File: config.mk
export PLATFORM = ihp-sg13g2
export DESIGN_NAME = spike_encoder
export DESIGN_NICKNAME = d
export VERILOG_FILES = /design/src/rtl/encoder_pkg.sv /design/src/rtl/encoder_channel.sv /design/src/rtl/spike_encoder.sv
export SDC_FILE = /design/constraint.sdc
export NUM_CORES = 1
export LEC_CHECK = 0
export BUFFER_PORTS_ARGS = -buffer_cell sg13g2_buf_2
export CORE_MARGIN = 22
export CORE_UTILIZATION = 50
export DETAILED_ROUTE_END_ITERATION = 10
export GPL_ROUTABILITY_DRIVEN = 0
export PLACE_DENSITY = 0.72
export SETUP_SLACK_MARGIN = 0.02
export SLEW_MARGIN = 5
export SYNTH_ARGS = -nofsm -noshare
export SYNTH_HDL_FRONTEND = slang
export SYNTH_SLANG_ARGS = --single-unit
File: constraint.sdc
create_clock -name clk -period 1.5 [get_ports clk]
set_input_delay 0.15 -clock clk [delete_from_list [all_inputs] [get_ports clk]]
set_output_delay 0.15 -clock clk [all_outputs]
set_load 0.1 [all_outputs]
File: src/rtl/encoder_pkg.sv
// rtl/encoder_pkg.sv - shared state encodings for the spike encoder
package encoder_pkg;

    typedef enum logic [1:0] {IDLE, RUN, DRAIN} enc_state_t;

    typedef enum logic [1:0] {CH_IDLE, CH_REQ, CH_REL, CH_DONE} ch_state_t;

endpackage

File: src/rtl/encoder_channel.sv
// rtl/encoder_channel.sv - per-pixel ack synchronizer and 4-phase spike handshake FSM
module encoder_channel
    import encoder_pkg::*;
(
    input  logic clk,
    input  logic rst,
    input  logic fire,
    input  logic clear,
    input  logic ack_out,
    output logic req_out,
    output logic idle_or_done
);

    logic      ack_s1_q, ack_s2_q;
    ch_state_t state_q, state_d;
    logic      req_q, req_d;

    always_ff @(posedge clk or negedge rst) begin
        if (!rst) begin
            ack_s1_q <= 1'b0;
            ack_s2_q <= 1'b0;
            state_q  <= CH_IDLE;
            req_q    <= 1'b0;
        end else begin
            ack_s1_q <= ack_out;
            ack_s2_q <= ack_s1_q;
            state_q  <= state_d;
            req_q    <= req_d;
        end
    end

    // Ack seen in CH_IDLE or CH_DONE has no effect; only clear leaves CH_DONE.
    always_comb begin
        state_d = state_q;
        case (state_q)
            CH_IDLE: if (fire)      state_d = CH_REQ;
            CH_REQ:  if (ack_s2_q)  state_d = CH_REL;
            CH_REL:  if (!ack_s2_q) state_d = CH_DONE;
            CH_DONE: state_d = CH_DONE;
            default: state_d = CH_IDLE;
        endcase
        if (clear) state_d = CH_IDLE;
        req_d = (state_d == CH_REQ);
    end

    assign req_out      = req_q;
    assign idle_or_done = (state_q == CH_IDLE) || (state_q == CH_DONE);

endmodule

File: src/rtl/spike_encoder.sv
// rtl/spike_encoder.sv - latency-codes one image into per-pixel spikes, brighter fires earlier
module spike_encoder
    import encoder_pkg::*;
#(
    parameter int w_size      = 8,
    parameter int neurons_in  = 4,
    parameter int step_cycles = 4
) (
    input  logic                         clk,
    input  logic                         rst,
    input  logic                         img_valid,
    output logic                         img_ready,
    input  logic [neurons_in*w_size-1:0] img_data,
    output logic [neurons_in-1:0]        req_out,
    input  logic [neurons_in-1:0]        ack_out,
    output logic                         busy,
    output logic                         done
);

    localparam int                CW        = $clog2(step_cycles + 1);
    localparam logic [CW-1:0]     CNT_LAST  = CW'(step_cycles - 1);
    localparam logic [w_size-1:0] STEP_LAST = {w_size{1'b1}};

    enc_state_t                   state_q, state_d;
    logic [neurons_in*w_size-1:0] pix_q, pix_d;
    logic [w_size-1:0]            s_q, s_d;
    logic [CW-1:0]                cnt_q, cnt_d;
    logic                         done_q, done_d;
    logic                         clear;
    logic [w_size-1:0]            thr;
    logic [neurons_in-1:0]        fire;
    logic [neurons_in-1:0]        idle_or_done;

    always_ff @(posedge clk or negedge rst) begin
        if (!rst) begin
            state_q <= IDLE;
            pix_q   <= '0;
            s_q     <= '0;
            cnt_q   <= '0;
            done_q  <= 1'b0;
        end else begin
            state_q <= state_d;
            pix_q   <= pix_d;
            s_q     <= s_d;
            cnt_q   <= cnt_d;
            done_q  <= done_d;
        end
    end

    always_comb begin
        state_d = state_q;
        pix_d   = pix_q;
        s_d     = s_q;
        cnt_d   = cnt_q;
        done_d  = 1'b0;
        clear   = 1'b0;
        case (state_q)
            IDLE: begin
                if (img_valid) begin
                    pix_d   = img_data;
                    s_d     = '0;
                    cnt_d   = '0;
                    state_d = RUN;
                end
            end
            RUN: begin
                if (cnt_q == CNT_LAST) begin
                    cnt_d = '0;
                    if (s_q == STEP_LAST) state_d = DRAIN;
                    else                  s_d = s_q + 1'b1;
                end else begin
                    cnt_d = cnt_q + 1'b1;
                end
            end
            DRAIN: begin
                if (&idle_or_done) begin
                    state_d = IDLE;
                    done_d  = 1'b1;
                    clear   = 1'b1;
                end
            end
            default: state_d = IDLE;
        endcase
    end

    // Threshold falls one code per step; a channel only accepts fire while idle.
    assign thr = STEP_LAST - s_q;

    for (genvar i = 0; i < neurons_in; i++) begin : g_ch
        logic [w_size-1:0] pix;
        assign pix     = pix_q[w_size*i +: w_size];
        assign fire[i] = (state_q == RUN) && (pix != '0) && (pix >= thr);

        encoder_channel u_ch (
            .clk          (clk),
            .rst          (rst),
            .fire         (fire[i]),
            .clear        (clear),
            .ack_out      (ack_out[i]),
            .req_out      (req_out[i]),
            .idle_or_done (idle_or_done[i])
        );
    end

    assign img_ready = (state_q == IDLE);
    assign busy      = (state_q != IDLE);
    assign done      = done_q;

endmodule

==> impl_results.rst, run 1 <==
.. list-table::
   :header-rows: 1

   * - Metric
     - Value
   * - Clock network fraction of total power
     - 27.5%
   * - Starting DRC count in detailed routing
     - slightly below 200
   * - Initial core utilization
     - roughly half
   * - Remaining design rule violation count
     - 0
   * - Pint
     - 0.00376 W
   * - Detailed Routing Iterations Pass 1
     - 4
   * - Pins over their fanout limit
     - 1
   * - Cell repeated most along the worst path
     - o21ai_1
   * - Sum of negative setup slack
     - 0 ps
   * - Final number of hold-violating endpoints
     - 0
   * - Worst Path Class, Setup
     - reg -> reg
   * - Crit-path leading delay family
     - simple AND/OR/NAND/NOR gates
   * - Most used standard cells in the synthesized netlist
     - dfrbpq_1 (66), a21oi_1 (30), mux2_1 (28), o21ai_1 (27), nor2_1 (23)
   * - Tapcells
     - 0
   * - Switching share of total power
     - 22.0%
   * - Setup repair after global routing missed its margin
     - no
   * - Category of the worst setup path launch point
     - flop
   * - Cell-by-cell trace of the critical path
     - nand3_1, o21ai_1, nand4_1, o21ai_1, nor2b_1
   * - Largest net degree at the start of global routing
     - 17
   * - Chip Height
     - about 150 um
   * - Largest stage delay on the critical path
     - 280 ps
   * - Detailed-route via count
     - 2809
   * - Number of failing setup endpoints in the final timing report
     - 0
   * - Post-synthesis cell area
     - about 6000 um^2
   * - Violations in the final reports
     - max-fanout violations
   * - Fraction of power consumed by sequential logic
     - a little under three fifths
   * - Combinational cell fraction of total power
     - 15.1%
   * - Flip-flop and latch area
     - between 3000 and 4000 um^2
   * - Number of buffers on the longest clock path
     - 2
   * - Psw
     - roughly 0.0011 W
   * - Count of cells resized by post-cts repair
     - 0
   * - Number of distinct library cells after synthesis
     - 27
   * - Number of antenna violations at the first check in global routing
     - 0
   * - Detailed-placement wirelength estimate
     - between 8000 and 9000 um
   * - Synthesized Nets
     - about 370
   * - Run status
     - finished with violations
   * - Mapped Cells
     - 332
   * - Synth top area cells
     - dfrbpq_1 (54%), mux2_1 (8.5%), a21oi_1 (4.5%), a221oi_1 (4.3%), o21ai_1 (4.1%)
   * - Slowest stage cell, crit path
     - o21ai_1
   * - Post-synthesis area per instance
     - approximately 18 um^2
   * - Overall routing resource usage
     - 6.90%
   * - Worst IR drop on VDD
     - 0.00709 V
   * - Setup fix buffers added after clock tree synthesis
     - 0
   * - Post-DRT Antenna Nets
     - 0
   * - Fraction of final layout cells sized beyond drive strength 1
     - between 10% and 20%
   * - Placeable core area
     - between 10000 and 15000 um^2
   * - Cell taking the most area after synthesis
     - dfrbpq_1
   * - Wire length of the first global-routing pass
     - between 15000 and 20000 um
   * - Area of the multi-input gates
     - about 2500 um^2
   * - Count of final max-slew check failures
     - 0
   * - Areal power density over the cells
     - roughly 650 nW/um^2
   * - Share of the synthesized area in the top cell type
     - 53.8%
   * - Sequential-to-total area share from yosys stat
     - between 50% and 60%
   * - Total die area
     - about 24000 um^2
   * - CTS H-tree lvls
     - 4
   * - Clk root buf
     - buf_4
   * - Die Wd
     - between 150 and 200 um
   * - Global-route congestion overflow total
     - 0
   * - Headroom to the max-slew limit
     - about nine tenths
   * - Synth Register Bits
     - 66
   * - Via count of the first global-routing pass
     - between 2000 and 3000
   * - Final critical path time including I/O delays and setup
     - approximately 1300 ps
   * - Core Util, Final
     - around 65%
   * - Tightest Pin Transition
     - between 200 and 300 ps
   * - Number of top-level pins
     - between 40 and 50
   * - Number of antenna repair diodes
     - 0
   * - Post-synth top flop
     - dfrbpq_1
   * - Final wirelength
     - roughly 11000 um
   * - Type of the most critical hold path
     - in -> reg
   * - CP Capture Type
     - flop
   * - Number of buffers and inverters on the critical path
     - 0
   * - Max Clk Rate
     - around 800 MHz
   * - Fin nets
     - 477
   * - I/O Buffers
     - 45
   * - Area growth syn-to-layout
     - 24.4%
   * - Library cell with the highest instance count after synthesis
     - dfrbpq_1
   * - Final worst path period share
     - approximately 85%
   * - Row cnt
     - 28
   * - CTS sink count
     - 66
   * - Clock network latency to the later pin of the worst-skew pair
     - approximately 330 ps
   * - Worst endpoint data arrival time
     - 1490 ps
   * - Clock-pin transition on the worst setup and hold timing paths
     - about 30 ps
   * - Critical path peak fanout
     - 7
   * - Static leakage
     - roughly 310 nW
   * - Max-Cap Viols
     - 0
   * - Warnings, synthesis
     - 1
   * - Average wire per standard cell
     - between 20 and 30 um
   * - Clock tree from TritonCTS
     - done
   * - Ratio of routed vias to standard cells
     - about 6.2
   * - Fillcell total
     - roughly 540
   * - Worst clock skew
     - 1.65 ps
   * - Clock buffers created by TritonCTS
     - 17
   * - Worst Path Required
     - roughly 1700 ps
==> final cells by class <==
cell class | instances | share of cell area, %
clock buffers | 17 | 5.24
flip-flops and latches | 66 | 43.2
multi-input cells | 232 | 33.8
repair buffers | 105 | 15.6
inverters | 16 | 1.16
clock inverters | 14 | 1.02
==> per-layer routing <==
| metal | part of all wire (%) | GRT usage [%] | routed length, um | up-vias |
|---|---|---|---|---|
| Metal5 | 0 | 0 | 0 | - |
| Metal4 | 3.8 | 0.156 | 437 | 0 |
| Metal3 | 41 | 10.2 | 4700 | 78 |
| Metal2 | 55 | 18.3 | 6310 | 1256 |
| Metal1 | - | - | - | 1475 |
==> repair_timing <==
action	4_1_cts	5_1_grt
hold endpoints to repair	26	4
setup endpoints to repair	0	0
hold buffers	26	4
==> cell usage in the layout (no fill, tap or decap), drive strengths merged, types with 7 or more instances in the layout <==
master,n
o21ai,27
dfrbpq,66
dlygate4sd3,30
inv,30
and2,7
mux2,28
nand3,14
a21oi,30
buf,92
a221oi,18
nand2,20
nor3,15
nor2,23
==> stage by stage <==
| step | worst slack (ps) | hold slack (ps) | std cells | total power (W) | area [um^2] |
|---|---|---|---|---|---|
| final | 219 | 18.2 | 450 | 0.00482 | 7480 |
| after global routing | 122 | 0.475 | 450 | 0.00503 | 7480 |
| after CTS | 240 | 0.525 | 446 | 0.00483 | 7410 |
| after detailed placement | 255 | 186 | 389 | 0.00346 | 6520 |
| after global placement | 313 | 184 | 389 | 0.00342 | 6520 |
| after floorplan | 129 | 182 | 332 | 0.00323 | 6010 |
==> cell families (layout without fill, tap and decap cells) <==
logic type,after synthesis,after routing,share of synthesized area (%)
muxes,28,28,8.45
AOI/OAI and AO/OA,82,82,14.3
and+or+nand+nor,110,110,16.3
buffers and inverters,34,152,4.26
xor gates and xnor gates,12,12,2.90
DFF,66,66,53.8
==> final timing paths <==
check / from / end / slack (ps) / depth (start not counted)
min reg2reg: g_ch[0].u_ch.ack_s1_q / g_ch[0].u_ch.ack_s2_q / 190 / 0
max reg2reg: cnt_q[0] / s_q[7] / 220 / 5
max in group asynchronous: rst / s_q[3] / 1000 / 3
min in group asynchronous: rst / g_ch[2].u_ch.ack_s2_q / 40 / 1
min: img_data[10] / pix_q[10] / 20 / 2
max: cnt_q[0] / s_q[7] / 220 / 5
==> power by group through the flow <==
stage	clock [W]	sequential, W	combinational (W)
6_report	0.00133	0.00277	0.000726
3_3_place_gp	0	0.00278	0.000642
3_5_place_dp	0	0.00278	0.000672
4_1_cts	0.00135	0.00277	0.000714
5_1_grt	0.00143	0.00279	0.000808
2_1_floorplan	0	0.00271	0.000515
==> state kept, by name, summed over array words and instances (netlist names) <==
signal / count
cnt_q: 3
done: 1
g_ch.u_ch.ack_s1_q: 4
g_ch.u_ch.ack_s2_q: 4
g_ch.u_ch.req_out: 4
g_ch.u_ch.state_q: 8
pix_q: 32
s_q: 8
state_q: 2
==> worst register-to-register path: cells and delay by family, from the launching register on <==
family	cells	stage delay (ps)
and+or+nand+nor	3	520
AOI/OAI and AO/OA	2	400
DFF	1	240
Power figures use the tool's default switching activity.
==> run 2: changes to the inputs <==
- CTS_BUF_LIST: unset -> sg13g2_buf_16
==> run 2 against run 1 <==
Against the previous run: clock skew rose by 16 ps; combinational power fell by 6.7%; the run still ends with max-fanout violations unresolved; critical endpoint is now g_ch[3].u_ch.state_q[0]; sequential cell count did not move; critical path type unchanged; cell area fell by 1.5%.
==> impl_results.rst, run 2 (same netlist as run 1, synthesis figures left out) <==
.. list-table::
   :header-rows: 1

   * - Metric
     - Value
   * - Pint
     - 0.00455 W (+21%)
   * - Final worst path period share
     - 85.0% (-0.48 points)
   * - Category of the worst setup path launch point
     - flop
   * - Chip Height
     - 154 um (unchanged)
   * - Metal2 layer wirelength in the final routing
     - 5850 um (-7.3%)
   * - Crit-path leading delay family
     - simple AND/OR/NAND/NOR gates
   * - Headroom to the max-slew limit
     - 89.4% (+0.15 points)
   * - Flip-flop and latch area
     - 3230 um^2 (unchanged)
   * - Placeable core area
     - 11600 um^2 (unchanged)
   * - Remaining design rule violation count
     - 0 (unchanged)
   * - Worst Path Required
     - 1560 ps (-150 ps)
   * - Number of flip-flops under the largest register name
     - 32 (unchanged)
   * - Final wirelength
     - 11000 um (-4.2%)
   * - Number of cells traversed by the worst hold path
     - 1 (-1)
   * - Reg2Reg Capture Point
     - g_ch[3].u_ch.state_q[0]
   * - Number of antenna repair diodes
     - 0 (unchanged)
   * - Worst hold margin
     - 26.4 ps (+8.28 ps)
   * - Tapcells
     - 0 (unchanged)
   * - Worst endpoint data arrival time
     - 1340 ps (-150 ps)
   * - Starting DRC count in detailed routing
     - 171 (-13%)
   * - Metal3 Wirelength
     - 4660 um (-0.75%)
   * - Row cnt
     - 28 (unchanged)
   * - Number of top-level pins
     - 46 (unchanged)
   * - Design Power
     - 0.00574 W (+19%)
   * - Global-route congestion overflow total
     - 0 (unchanged)
   * - Area of the multi-input gates
     - 2520 um^2 (unchanged)
   * - Worst clock skew
     - 17.7 ps (+16.1 ps)
   * - Type of the most critical hold path
     - in -> reg
   * - Psw
     - 0.00118 W (+11%)
   * - R2r worst-path depth
     - 6 (+1)
   * - Registers with the most flip-flops
     - pix_q: 32 flops, g_ch.u_ch.state_q: 8 flops, s_q: 8 flops
   * - Final critical path time including I/O delays and setup
     - 1270 ps (-7.13 ps)
   * - Dpl cells
     - 389 (unchanged)
   * - Initial core utilization
     - 51.9% (unchanged)
   * - Areal power density over the cells
     - 779 nW/um^2 (+21%)
   * - Static leakage
     - 320 nW (+2.2%)
   * - Clock tree from TritonCTS
     - done
   * - Count of final max-slew check failures
     - 0 (unchanged)
   * - Critical path peak fanout
     - 6 (-1)
   * - Fraction of final layout cells sized beyond drive strength 1
     - 16.2% (+1.1 points)
   * - Final cell count without fillers
     - 420 (-6.7%)
   * - Total die area
     - 23600 um^2 (unchanged)
   * - Core Util, Final
     - 63.6% (-0.96 points)
   * - Number of buffers on the longest clock path
     - 2 (unchanged)
   * - Detailed-placement wirelength estimate
     - 8470 um (unchanged)
   * - Capture endpoint of the worst hold path
     - g_ch[2].u_ch.ack_s1_q
   * - Setup repair after global routing missed its margin
     - no
   * - Tightest Pin Transition
     - 265 ps (-3.65 ps)
   * - Post-DRT Antenna Nets
     - 0 (unchanged)
   * - Clock network latency to the later pin of the worst-skew pair
     - 220 ps (-110 ps)
   * - Switching share of total power
     - 20.6% (-1.4 points)
   * - Max-Cap Viols
     - 0 (unchanged)
   * - Final number of hold-violating endpoints
     - 0 (unchanged)
   * - Fillcell total
     - 556 (+2.8%)
   * - Die Wd
     - 154 um (unchanged)
   * - Hold Path Origin
     - ack_out[2]
   * - Hold buffers post-CTS
     - 0 (-100%)
   * - Clock buffers created by TritonCTS
     - 17 (unchanged)
   * - Worst IR drop on VDD
     - 0.00762 V (+7.5%)
   * - Combinational cell fraction of total power
     - 11.8% (-3.3 points)
   * - Fin nets
     - 447 (-6.3%)
   * - Cell-by-cell trace of the critical path
     - buf_1, nand2b_1, a221oi_1, o21ai_1, or3_1, a221oi_1
   * - Number of antenna violations at the first check in global routing
     - 0 (unchanged)
   * - Ratio of routed vias to standard cells
     - 6.33 (+1.5%)
   * - Detailed Routing Iterations Pass 1
     - 4 (unchanged)
   * - Run status
     - finished with violations
   * - Register-to-register setup slack
     - 230 ps (about the same)
   * - Pins over their fanout limit
     - 1 (unchanged)
   * - Register with the highest flop count
     - pix_q
   * - Violations in the final reports
     - max-fanout violations
   * - Slowest stage cell, crit path
     - dfrbpq_1
   * - Reg-to-reg startpoint
     - state_q[0]
   * - Count of cells resized by post-cts repair
     - 0 (unchanged)
   * - Area growth syn-to-layout
     - 22.6%
   * - CTS sink count
     - 66 (unchanged)
   * - Metal4 wire length
     - 454 um (+3.9%)
   * - Via count of the first global-routing pass
     - 2756 (-3.4%)
   * - Clock-pin transition on the worst setup and hold timing paths
     - 20 ps (about the same)
   * - Largest stage delay on the critical path
     - 230 ps (-50 ps)
   * - Cell repeated most along the worst path
     - a221oi_1
   * - Setup fix buffers added after clock tree synthesis
     - 0 (unchanged)
   * - Clock network fraction of total power
     - 39.8% (+12 points)
   * - I/O Buffers
     - 45 (unchanged)
   * - Wire length of the first global-routing pass
     - 17800 um (-3.6%)
   * - Number of failing setup endpoints in the final timing report
     - 0 (unchanged)
   * - Sum of negative setup slack
     - 0 ps (unchanged)
   * - Fraction of power consumed by sequential logic
     - 48.4% (-9.0 points)
   * - CP Capture Type
     - flop
   * - Clk root buf
     - buf_16
   * - Most common cell after layout, fill and taps aside
     - dfrbpq_1
   * - Overall routing resource usage
     - 6.71% (-0.19 points)
   * - Leading cell types in the layout, fill and taps excluded
     - dfrbpq_1 (66), buf_2 (46), inv_1 (30), a21oi_1 (30), mux2_1 (28)
   * - Average wire per standard cell
     - 26.1 um (+2.6%)
   * - Number of buffers and inverters on the critical path
     - 1 (+1)
   * - Largest net degree at the start of global routing
     - 17 (unchanged)
   * - Worst Path Class, Setup
     - reg -> reg
   * - Detailed-route via count
     - 2660 (-5.3%)
   * - Max Clk Rate
     - 785 MHz (+0.56%)
   * - CTS H-tree lvls
     - 4 (unchanged)
run 2: cell types whose count changed in the layout (fill, tap and decap cells not counted), sizes merged:
cell	change
dlygate4sd3	-30
run 2: metal layers:
metal	share of wire (%)	global-route usage [%]	vias up
Metal4	4.1	0.195	0
Metal3	43	10.2	74
Metal2	53	17.4	1164
Metal5	0	0	-
Metal1	-	-	1422
run 2: worst max path at each step:
stage / start / end / slack [ps] / cells past startpoint
floorplan: state_q[0] / pix_q[10] / 130 / 6
global placement: cnt_q[0] / s_q[7] / 310 / 5
detailed placement: s_q[2] / g_ch[2].u_ch.state_q[0] / 250 / 6
CTS: s_q[2] / g_ch[2].u_ch.state_q[0] / 230 / 6
global route: s_q[2] / g_ch[2].u_ch.state_q[0] / 80 / 6
finish: state_q[0] / g_ch[3].u_ch.state_q[0] / 230 / 6
run 2: cell type report:
cell class                 count  share of cell area (%)
multi-input combinational    232                    34.3
timing repair buffer          75                    9.16
inverter                      16                    1.18
clock buffer                  17                    10.5
sequential                    66                    43.9
clock inverter                14                    1.03
run 2: metrics by stage:
step / setup WS, ps / instance area [um^2]
2_1_floorplan: 129 / 6010
5_1_grt: 81.9 / 7370
3_5_place_dp: 255 / 6520
4_1_cts: 228 / 7370
6_report: 226 / 7370
3_3_place_gp: 313 / 6520
run 2: power groups by stage:
stage | Clock (W) | Sequential (W) | Combinational [W]
after CTS | 0.00231 | 0.00277 | 0.000677
after global routing | 0.00239 | 0.00280 | 0.000761
final | 0.00228 | 0.00277 | 0.000677
after detailed placement | 0 | 0.00278 | 0.000672
after global placement | 0 | 0.00278 | 0.000642
after floorplan | 0 | 0.00271 | 0.000515
